===== src/rtl/cache_arb_pkg.sv =====
// Shared definitions for the cache port arbiter: FSM state encoding and
// the widths of the cache request port fields.
package cache_arb_pkg;

  localparam int ADDR_W = 16;
  localparam int DATA_W = 32;
  localparam int BVAL_W = 4;

  typedef enum logic [1:0] {
    IDLE    = 2'd0,
    ISSUE   = 2'd1,
    RECOVER = 2'd2
  } arb_state_e;

endpackage


===== src/rtl/cache_port_arbiter_rr_pick.sv =====
// rr_pick: combinational round-robin priority picker. Returns the first
// pending requester found searching upward from rr_ptr_i with wrap-around.
// rr_ptr_i is always < NREQ, so indices >= NREQ can never be produced.
module rr_pick #(
  parameter int NREQ = 2,
  parameter int IDW  = 1
) (
  input  logic [NREQ-1:0] pending_i,
  input  logic [IDW-1:0]  rr_ptr_i,
  output logic [IDW-1:0]  idx_o,
  output logic            any_o
);

  logic [2*NREQ-1:0] dbl;
  logic [NREQ-1:0]   rot;
  logic [IDW-1:0]    off;
  logic [IDW:0]      sum;

  // Rotate the pending vector so bit 0 is the requester at rr_ptr_i.
  assign dbl = {pending_i, pending_i};
  assign rot = NREQ'(dbl >> rr_ptr_i);

  // Lowest set bit of the rotated vector is the winner; map back modulo NREQ.
  always_comb begin
    any_o = |rot;
    off   = '0;
    for (int k = NREQ - 1; k >= 0; k--) begin
      if (rot[k]) off = IDW'(k);
    end
    sum = {1'b0, rr_ptr_i} + {1'b0, off};
    if (sum >= (IDW+1)'(NREQ)) sum = sum - (IDW+1)'(NREQ);
    idx_o = sum[IDW-1:0];
  end

endmodule


===== src/rtl/cache_port_arbiter.sv =====
// cache_port_arbiter: shares one cache request port among NREQ requesters
// in the cache clock domain. Round-robin grant, one transaction in flight,
// all outputs registered. FSM: IDLE -> ISSUE -> RECOVER -> IDLE.
// Optional feature macro: ARB_TIMEOUT_EN adds an ISSUE watchdog that aborts
// the transaction after TIMEOUT_CYC cycles and flags req_err.
module cache_port_arbiter
  import cache_arb_pkg::*;
#(
  parameter int NREQ        = 2,
  parameter int IDW         = 1,
  parameter int TIMEOUT_CYC = 255
) (
  input  logic                     c_clk,
  input  logic                     Reset,
  input  logic [NREQ-1:0]          req_rd,
  input  logic [NREQ-1:0]          req_wr,
  input  logic [ADDR_W*NREQ-1:0]   req_addr,
  input  logic [DATA_W*NREQ-1:0]   req_wdata,
  input  logic [BVAL_W*NREQ-1:0]   req_bval,
  output logic [NREQ-1:0]          req_ack,
  output logic [DATA_W-1:0]        req_rdata,
  output logic                     req_err,
  output logic                     busy,
  output logic [IDW-1:0]           grant_id,
  output logic [ADDR_W-1:0]        c_addr,
  output logic [DATA_W-1:0]        c_wdata,
  output logic [BVAL_W-1:0]        c_bval,
  output logic                     c_rd,
  output logic                     c_wr,
  input  logic [DATA_W-1:0]        c_rdata,
  input  logic                     c_ack
);

  arb_state_e          state_q;
  logic [ADDR_W-1:0]   c_addr_q;
  logic [DATA_W-1:0]   c_wdata_q;
  logic [BVAL_W-1:0]   c_bval_q;
  logic                c_rd_q;
  logic                c_wr_q;
  logic [NREQ-1:0]     req_ack_q;
  logic [DATA_W-1:0]   req_rdata_q;
  logic [IDW-1:0]      grant_q;
  logic [IDW-1:0]      rr_ptr_q;

  logic [NREQ-1:0]     pending;
  logic [IDW-1:0]      pick_idx;
  logic                pick_any;
  logic [ADDR_W-1:0]   sel_addr_d;
  logic [DATA_W-1:0]   sel_wdata_d;
  logic [BVAL_W-1:0]   sel_bval_d;
  logic                sel_rd_d;
  logic                sel_wr_d;
  logic [IDW-1:0]      rr_ptr_d;

`ifdef ARB_TIMEOUT_EN
  localparam int TMO_W = ($clog2(TIMEOUT_CYC + 1) > 8) ? $clog2(TIMEOUT_CYC + 1) : 8;
  logic [TMO_W-1:0]    tmo_q;
  logic                req_err_q;
`else
  // TIMEOUT_CYC only has meaning in the watchdog build.
  logic                unused_cfg;
  assign unused_cfg = ^TIMEOUT_CYC;
`endif

  // A request with both rd and wr set counts once and is served as a read.
  assign pending = req_rd | req_wr;

  rr_pick #(
    .NREQ (NREQ),
    .IDW  (IDW)
  ) u_pick (
    .pending_i (pending),
    .rr_ptr_i  (rr_ptr_q),
    .idx_o     (pick_idx),
    .any_o     (pick_any)
  );

  // Route the picked requester's fields and compute the next round-robin start.
  always_comb begin
    sel_addr_d  = '0;
    sel_wdata_d = '0;
    sel_bval_d  = '0;
    sel_rd_d    = 1'b0;
    sel_wr_d    = 1'b0;
    for (int i = 0; i < NREQ; i++) begin
      if (pick_idx == IDW'(i)) begin
        sel_addr_d  = req_addr[ADDR_W*i +: ADDR_W];
        sel_wdata_d = req_wdata[DATA_W*i +: DATA_W];
        sel_bval_d  = req_bval[BVAL_W*i +: BVAL_W];
        sel_rd_d    = req_rd[i];
        sel_wr_d    = req_wr[i] & ~req_rd[i];
      end
    end
    rr_ptr_d = (pick_idx == IDW'(NREQ - 1)) ? '0 : pick_idx + IDW'(1);
  end

  // Arbitration FSM with all cache-side and requester-side outputs registered.
  always_ff @(posedge c_clk) begin
    if (Reset) begin
      state_q     <= IDLE;
      c_addr_q    <= '0;
      c_wdata_q   <= '0;
      c_bval_q    <= '0;
      c_rd_q      <= 1'b0;
      c_wr_q      <= 1'b0;
      req_ack_q   <= '0;
      req_rdata_q <= '0;
      grant_q     <= '0;
      rr_ptr_q    <= '0;
`ifdef ARB_TIMEOUT_EN
      tmo_q       <= '0;
      req_err_q   <= 1'b0;
`endif
    end else begin
      // req_ack / req_err are single-cycle pulses.
      req_ack_q <= '0;
`ifdef ARB_TIMEOUT_EN
      req_err_q <= 1'b0;
`endif
      case (state_q)
        IDLE: begin
          if (pick_any) begin
            c_addr_q  <= sel_addr_d;
            c_wdata_q <= sel_wdata_d;
            c_bval_q  <= sel_bval_d;
            c_rd_q    <= sel_rd_d;
            c_wr_q    <= sel_wr_d;
            grant_q   <= pick_idx;
            rr_ptr_q  <= rr_ptr_d;
            state_q   <= ISSUE;
`ifdef ARB_TIMEOUT_EN
            tmo_q     <= '0;
`endif
          end
        end
        ISSUE: begin
          // c_ack wins over a coinciding watchdog expiry.
          if (c_ack) begin
            req_rdata_q        <= c_rdata;
            req_ack_q[grant_q] <= 1'b1;
            c_rd_q             <= 1'b0;
            c_wr_q             <= 1'b0;
            state_q            <= RECOVER;
          end
`ifdef ARB_TIMEOUT_EN
          else if (tmo_q == TMO_W'(TIMEOUT_CYC - 1)) begin
            req_rdata_q        <= '0;
            req_ack_q[grant_q] <= 1'b1;
            req_err_q          <= 1'b1;
            c_rd_q             <= 1'b0;
            c_wr_q             <= 1'b0;
            state_q            <= RECOVER;
          end else begin
            tmo_q <= tmo_q + TMO_W'(1);
          end
`endif
        end
        RECOVER: begin
          // Guaranteed idle gap at the cache before the next grant.
          state_q <= IDLE;
        end
        default: state_q <= IDLE;
      endcase
    end
  end

  assign c_addr    = c_addr_q;
  assign c_wdata   = c_wdata_q;
  assign c_bval    = c_bval_q;
  assign c_rd      = c_rd_q;
  assign c_wr      = c_wr_q;
  assign req_ack   = req_ack_q;
  assign req_rdata = req_rdata_q;
  assign grant_id  = grant_q;
  assign busy      = (state_q != IDLE);
`ifdef ARB_TIMEOUT_EN
  assign req_err   = req_err_q;
`else
  assign req_err   = 1'b0;
`endif

endmodule

===== config.mk =====
export PLATFORM = asap7
export DESIGN_NAME = cache_port_arbiter
export DESIGN_NICKNAME = d
export VERILOG_FILES = /design/src/rtl/cache_arb_pkg.sv /design/src/rtl/cache_port_arbiter_rr_pick.sv /design/src/rtl/cache_port_arbiter.sv
export SDC_FILE = /design/constraint.sdc
export NUM_CORES = 1
export LEC_CHECK = 0
export ABC_AREA = 1
export BUFFER_PORTS_ARGS = -buffer_cell BUFx2_ASAP7_75t_R
export CORE_MARGIN = 3
export CORE_UTILIZATION = 50
export CORNER = BC
export CTS_CLUSTER_DIAMETER = 30
export CTS_CLUSTER_SIZE = 24
export DETAILED_ROUTE_END_ITERATION = 7
export PLACE_DENSITY_LB_ADDON = 0.12
export SKIP_CTS_REPAIR_TIMING = 1
export SLEW_MARGIN = 30
export SYNTH_ARGS = -nofsm -noshare
export SYNTH_HDL_FRONTEND = slang
export SYNTH_SLANG_ARGS = --single-unit
export TNS_END_PERCENT = 1

===== constraint.sdc =====
# times in ps, capacitances in fF
create_clock -name c_clk -period 200 [get_ports c_clk]
set_input_delay 10 -clock c_clk [delete_from_list [all_inputs] [get_ports c_clk]]
set_output_delay 10 -clock c_clk [all_outputs]
set_load 10 [all_outputs]

===== asap7_excerpts/config.mk =====
# Excerpt of asap7/config.mk
# The design's config.mk overrides what is set with ?=.
export DONT_USE_CELLS          = *x1p*_ASAP7* *xp*_ASAP7*
export DONT_USE_CELLS          += SDF* ICG*
export MIN_ROUTING_LAYER       ?= M2
export MIN_CLK_ROUTING_LAYER   ?= M4
export MAX_ROUTING_LAYER       ?= M7

===== asap7_excerpts/tech.lef =====
# Excerpt of asap7/lef/asap7_tech_1x_201209.lef
LAYER M2
  TYPE ROUTING ;
  DIRECTION HORIZONTAL ;
  WIDTH 0.018 ;
  PITCH 0.045 0.036 ;
END M2
LAYER M3
  TYPE ROUTING ;
  DIRECTION VERTICAL ;
  PITCH 0.036 ;
  WIDTH 0.018 ;
END M3
LAYER M4
  TYPE ROUTING ;
  DIRECTION HORIZONTAL ;
  PITCH 0.048 ;
  WIDTH 0.024 ;
END M4
LAYER M5
  TYPE ROUTING ;
  DIRECTION VERTICAL ;
  PITCH 0.048 ;
  WIDTH 0.024 ;
END M5
LAYER M6
  TYPE ROUTING ;
  DIRECTION HORIZONTAL ;
  PITCH 0.064 ;
  WIDTH 0.032 ;
END M6
LAYER M7
  TYPE ROUTING ;
  DIRECTION VERTICAL ;
  PITCH 0.064 ;
  WIDTH 0.032 ;
  TYPE ROUTING ;
  DIRECTION VERTICAL ;
END M7
# Excerpt of asap7/lef/asap7sc7p5t_28_R_1x_220121a.lef
SITE asap7sc7p5t
  CLASS CORE ;
  SIZE 0.054 BY 0.270 ;
END asap7sc7p5t

===== asap7_excerpts/setRC.tcl =====
# Excerpt of asap7/setRC.tcl
# Resistance in kohm and capacitance in fF, per um of wire. Final timing uses extracted values instead.
set_layer_rc -layer M2 -resistance 4.62311E-02 -capacitance 1.84542E-01
set_layer_rc -layer M3 -resistance 3.63251E-02 -capacitance 1.53955E-01
set_layer_rc -layer M4 -resistance 2.03083E-02 -capacitance 1.89434E-01
set_layer_rc -layer M5 -resistance 1.93005E-02 -capacitance 1.71593E-01
set_layer_rc -layer M6 -resistance 1.18619E-02 -capacitance 1.76146E-01
set_layer_rc -layer M7 -resistance 1.25311E-02 -capacitance 1.47030E-01
set_wire_rc -signal -resistance 3.23151E-02 -capacitance 1.73323E-01
set_wire_rc -clock -resistance 5.13971E-02 -capacitance 1.44549E-01

===== asap7_excerpts/cells.lib =====
/* Parts of the Liberty data used for synthesis and timing (excerpt, values as in the source).
   Cells: for some kinds of gate, the type with the most total area after synthesis. It also covers
   part of the worst setup path after synthesis. Delay tables are given for some arcs of that path,
   cut to the rows and columns near its slews and loads. All files have the units and conditions of
   the first. Everything else is left out. */
/* asap7/lib/NLDM/asap7sc7p5t_AO_RVT_FF_nldm_211120.lib.gz */
library (asap7sc7p5t_AO_RVT_FF_nldm_211120) {
  delay_model : table_lookup;
  capacitive_load_unit (1,ff);
  leakage_power_unit : "1pW";
  time_unit : "1ps";
  voltage_unit : "1V";
  input_threshold_pct_fall : 50;
  input_threshold_pct_rise : 50;
  nom_temperature : 0;
  nom_voltage : 0.77;
  output_threshold_pct_fall : 50;
  output_threshold_pct_rise : 50;
  slew_lower_threshold_pct_fall : 10;
  slew_lower_threshold_pct_rise : 10;
  slew_upper_threshold_pct_fall : 90;
  slew_upper_threshold_pct_rise : 90;
  operating_conditions (PVT_0P77V_0C) {
    process : 1;
    temperature : 0;
    voltage : 0.77;
  }
  cell (AOI21x1_ASAP7_75t_R) {
    area : 0.11664;
    leakage_power () {
      value : 80.7926;
    }
    pin (Y) {
      direction : output;
      function : "(!A1 * !B) + (!A2 * !B)";
    }
    pin (A1) {
      direction : input;
      capacitance : 1.23979;
    }
    pin (A2) {
      direction : input;
      capacitance : 1.08977;
    }
    pin (B) {
      direction : input;
      capacitance : 1.24162;
    }
  }
}
/* asap7/lib/NLDM/asap7sc7p5t_INVBUF_RVT_FF_nldm_220122.lib.gz */
library (asap7sc7p5t_INVBUF_RVT_FF_nldm_211120) {
  lu_table_template (delay_template_7x7_x1) {
    variable_1 : input_net_transition;
    variable_2 : total_output_net_capacitance;
  }
  cell (BUFx6f_ASAP7_75t_R) {
    area : 0.1458;
    pin (Y) {
      direction : output;
      function : "A";
      timing () {
        related_pin : "A";
        timing_sense : positive_unate;
        timing_type : combinational;
        cell_rise (delay_template_7x7_x1) {
          index_1 ("5, 10, 20, 40, 80");
          index_2 ("5.76, 11.52, 23.04");
          values ( \
            "12.8783, 15.8158, 21.211", \
            "14.4453, 17.3573, 22.7503", \
            "17.0001, 19.9247, 25.3504", \
            "20.5212, 23.5191, 28.9429", \
            "25.1298, 28.2278, 33.6601" \
          );
        }
      }
    }
    pin (A) {
      direction : input;
      capacitance : 1.33316;
    }
  }
}
/* asap7/lib/NLDM/asap7sc7p5t_SIMPLE_RVT_FF_nldm_211120.lib.gz */
library (asap7sc7p5t_SIMPLE_RVT_FF_nldm_250407) {
  lu_table_template (delay_template_7x7) {
    variable_1 : input_net_transition;
    variable_2 : total_output_net_capacitance;
  }
  cell (NAND2x2_ASAP7_75t_R) {
    area : 0.1458;
    pin (Y) {
      direction : output;
      function : "(!A) + (!B)";
      timing () {
        related_pin : "B";
        timing_sense : negative_unate;
        timing_type : combinational;
        cell_rise (delay_template_7x7) {
          index_1 ("10, 20, 40, 80");
          index_2 ("1.44, 2.88, 5.76, 11.52, 23.04");
          values ( \
            "7.92297, 10.0419, 14.0515, 21.8378, 37.182", \
            "10.1703, 12.9648, 17.418, 25.23, 40.6147", \
            "13.4707, 17.103, 22.9483, 32.1045, 47.5638", \
            "18.4065, 23.1983, 30.8732, 42.9056, 61.3501" \
          );
        }
      }
    }
    pin (A) {
      direction : input;
      capacitance : 2.09909;
    }
    pin (B) {
      direction : input;
      capacitance : 2.22176;
    }
  }
  cell (NOR2x1_ASAP7_75t_R) {
    area : 0.08748;
    cell_leakage_power : 45.8729;
    leakage_power () {
      value : 45.8729;
    }
    pin (Y) {
      direction : output;
      function : "(!A * !B)";
      timing () {
        related_pin : "B";
        timing_sense : negative_unate;
        timing_type : combinational;
        cell_fall (delay_template_7x7) {
          index_1 ("10, 20");
          index_2 ("0.72, 1.44");
          values ( \
            "7.09374, 9.07232", \
            "8.81029, 11.4265" \
          );
        }
      }
    }
    pin (A) {
      direction : input;
      capacitance : 1.08944;
    }
    pin (B) {
      direction : input;
      capacitance : 1.10419;
    }
  }
}
/* asap7/lib/NLDM/asap7sc7p5t_SEQ_RVT_FF_nldm_220123.lib */
library (asap7sc7p5t_SEQ_RVT_FF_nldm_220123) {
  lu_table_template (delay_template_7x7) {
    variable_1 : input_net_transition;
    variable_2 : total_output_net_capacitance;
  }
  cell (DFFHQNx1_ASAP7_75t_R) {
    area : 0.2916;
    leakage_power () {
      value : 150.698;
    }
    pin (QN) {
      direction : output;
      function : "IQN";
      timing () {
        related_pin : "CLK";
        timing_sense : non_unate;
        timing_type : rising_edge;
        cell_fall (delay_template_7x7) {
          index_1 ("5, 10, 20");
          index_2 ("2.88, 5.76");
          values ( \
            "41.5655, 50.4255", \
            "43.095, 51.954", \
            "45.8049, 54.6668" \
          );
        }
      }
    }
    pin (CLK) {
      direction : input;
      capacitance : 0.52201;
    }
    pin (D) {
      direction : input;
      capacitance : 0.62135;
    }
    ff (IQN,IQNN) {
      clocked_on : "CLK";
      next_state : "!D";
    }
  }
}

; The excerpt's cells in the synthesized netlist
[synth_cell_usage]
columns = cell, n, area_um2
row1 = DFFHQNx1, 92, 26.827
row2 = NOR2x1, 160, 13.997
row3 = AOI21x1, 89, 10.381
row4 = NAND2x2, 3, 0.437
row5 = BUFx6f, 2, 0.292
row6 = types not in the excerpt (14), 290, 23.415
row7 = total, 636, 75.349

; Cell delays on the worst setup path before layout
; Ideal clock, no wire load.
[synth_path_start]
kind = register to register
launch_clk_at_ps = 0.0
[synth_path_arcs]
columns = cell, arc, edge_in_out, input_slew_ps, output_load_fF, arc_delay_ps
row1 = DFFHQNx1, CLK->QN, rise->fall, 0.0, 3.46, 41.8
row2 = NAND2x2, B->Y, fall->rise, 27.4, 14.33, 31.6
row3 = NOR2x2, A->Y, rise->fall, 49.7, 8.48, 27.6
row4 = NAND2x2, B->Y, fall->rise, 33.7, 2.49, 14.9
row5 = BUFx6f, A->Y, rise->rise, 21.3, 11.27, 20.0
row6 = BUFx6f, A->Y, rise->rise, 14.9, 11.04, 18.4
row7 = NOR2x1, B->Y, rise->fall, 14.6, 1.10, 9.1
row8 = NOR2x1, B->Y, fall->rise, 10.1, 1.09, 8.4
row9 = AOI21x1, A2->Y, rise->fall, 10.8, 0.62, 6.8
[synth_capture]
arrival_ps = 178.5
t_required_ps = 188.4
setup_slack_ps = 9.8

==> run summary <==
run status -> finished with violations
failing checks -> hold timing
Setup Skew -> 2.99 ps
CP max FO -> 17
Worst Path Arrival -> 243 ps
Total Power -> 2.21 mW
Rel. slew slack -> 58.7%
Yosys reg bits -> 92
Buffers on Ports -> 232
TNS Setup -> 0 ps
GRT Residual Overflow -> 0
Placed Area -> 93.6 µm²
First DRT Iteration DRCs -> 132
worst setup margin -> 6.74 ps
Routed Antenna Nets -> 0
DRC violations left -> 0
Pleak -> 61.4 nW
Initial Utilization -> 52.0%
fin. max-slew vios -> 0
Core ar. -> 145 µm²
reg2reg setup slack -> 7 ps
combinational cell fraction of total power -> 41.1%
via count -> 6770
Yosys warnings -> 1
Worst setup EP type -> flop
vias in the first global route -> 5762
share of cells above drive strength 1 -> 44.1%
Synthesized Nets -> 779
Hold Fails Final Rpt -> 57
routed vias/inst -> 5.93
number of CTS-inserted buffers -> 9
GRT Util Overall -> 7.69%
post-route minimum period -> 193 ps
routed wire length -> 2460 µm
critical setup path kind -> reg -> reg
clk buf depth -> 2
Least-Margin Pin Slew -> 132 ps
power density over the cells -> 20200 nW/µm²
Synth Flop Type -> DFFHQNx1
htree depth -> 3
max-cap viol count -> 0
Vert. Die Dim -> 18.3 µm
Clk pwr share -> 21.1%
Final period util -> 96.6%
internal power -> 1.30 mW
hpwl dp -> 1780 µm
GPL Wtd Cong -> 0.554
die area -> 334 µm²
# diodes -> 0
HP Class -> in -> reg
Mapped Avg Cell Area -> 0.118 µm²
post-DR wirelength/cell -> 2.15 µm
worst skew pair latency -> 49 ps
Max VDD drop -> 5.95 mV
drt pass-1 iters -> 4
final setup violation count -> 0
root buffer cell -> BUFx4
unrepaired setup endpoints after global routing -> no
Switch Pwr -> 909 µW
share of flip-flops with an asynchronous set or reset after synthesis -> 0%
Reg clk slew, reported paths -> 23 ps
Synth cell types -> 19
pin count of the biggest net entering global routing -> 57
Fmax -> 5.17 GHz
final hold slack -> -22.7 ps
first-pass GRT wire length -> 3220 µm
Area growth syn-to-layout -> 45.4%
Die X -> 18.3 µm
Layout fillers -> 694
sequential element share of the synthesized area -> 35.6%
cell area after layout -> 110 µm²
Sw Share -> 41.1%
sequential share of power -> 37.8%
Final #Nets -> 1191
crit path launch type -> flop
synthesized cell area -> 75.3 µm²
Post-Syn Instances -> 636
row count -> 44
TritonCTS clock tree -> built
Post-Place Worst Slack -> 22.2 ps
number of top-level pins -> 234
CTS sink count -> 92
critical path required time -> 250 ps
[state kept, by name, summed over array words and instances (netlist names)]
name and cells:
rr_ptr_q 1, c_rd 1, req_ack 2, grant_id 1, state_q 2, req_rdata 32, c_wr 1, c_addr 16
c_wdata 32, c_bval 4
[per-layer routing]
| metal | vias to the layer above | wire length [µm] | track usage [%] |
|---|---|---|---|
| M5 | 2 | 272 | 6.43 |
| M3 | 480 | 1010 | 11.9 |
| M2 | 3412 | 776 | 13.7 |
| M1 | 2729 | - | - |
| M7 | - | 0 | 0 |
| M4 | 147 | 402 | 6.79 |
| M6 | 0 | 0 | 0 |
[power groups by stage]
stage / logic, mW / clock network [mW] / registers [mW]
2_1_floorplan: 0.615 / 0 / 0.858
6_report: 0.908 / 0.467 / 0.836
4_1_cts: 0.807 / 0.467 / 0.835
3_5_place_dp: 0.805 / 0 / 0.863
5_1_grt: 0.942 / 0.487 / 0.840
3_3_place_gp: 0.799 / 0 / 0.861
[synth_stat cells, drive strengths merged (2+ instances only)]
cell	number	share of area (%)
DFFHQN	92	36
NAND2	10	1.4
AND3	4	0.46
OAI21	35	5.4
BUF	38	4.1
NAND3	52	11
AO21	2	0.23
NOR2	162	19
INV	149	8.7
AOI21	89	14
[worst max-delay path, cell delays in order, from the launching register on]
cell and delay [ps]:
DFFHQNx1 48, INVx1 18, OAI21x1 19, BUFx3 33, NAND3x1 24, BUFx2 18, AOI21x1 7, BUFx2 18
[per-stage QoR]
stage | hold WS (ps) | cells | utilization (%)
after CTS | -29.4 | 949 | 65.9
after detailed placement | 26.8 | 933 | 64.6
final | -22.7 | 1141 | 75.5
after floorplan | 12.8 | 636 | -
after global placement | 26.3 | 933 | 64.6
after global routing | -24.3 | 1141 | 75.5
[placed cells by master (no fill, tap or decap)]
cell type    n
BUFx24       1
NOR2x2       3
DFFHQNx1    92
BUFx6f       9
INVx6        1
OAI21x1     35
AOI21x1     89
AND3x1       4
INVx1      148
AND2x2       1
NAND2x1      7
BUFx3        6
TIELOx1      1
OA21x2       1
INVx5        2
INVx3        3
NAND2x2      3
BUFx4        9
NAND3x1     52
NOR2x1     159
BUFx2      424
INVx2        1
AO21x1       2
[final timing paths]
path	startpoint	depth (start not counted)	end
setup / recovery	rr_ptr_q$_SDFFE_PP0P_	7	c_wdata[30]$_SDFFE_PP0P_
hold / removal	req_addr[8]	3	c_addr[8]$_SDFFE_PP0P_
setup reg to reg	rr_ptr_q$_SDFFE_PP0P_	7	c_wdata[30]$_SDFFE_PP0P_
hold reg to reg	req_rdata[27]$_SDFFE_PP0P_	1	req_rdata[27]$_SDFFE_PP0P_
[area by class of cell]
type | count | area [µm²] | area share (%)
timing repair buffer | 439 | 32.7 | 29.9
clock buffer | 10 | 1.36 | 1.24
multi-input combinational | 356 | 38.9 | 35.5
clock inverter | 6 | 0.539 | 0.493
tap | 88 | 2.57 | 2.34
sequential | 92 | 26.8 | 24.5
inverter | 149 | 6.53 | 5.96
tie | 1 | 0.0437 | 0.0399
[cell families after synthesis]
group	synth area share, %
buffers and inverters	12.8
AOI/OAI and AO/OA	19.6
DFF	35.6
other	0.0580
and+or+nand+nor	32.0
(Power assumes the default switching activity.)
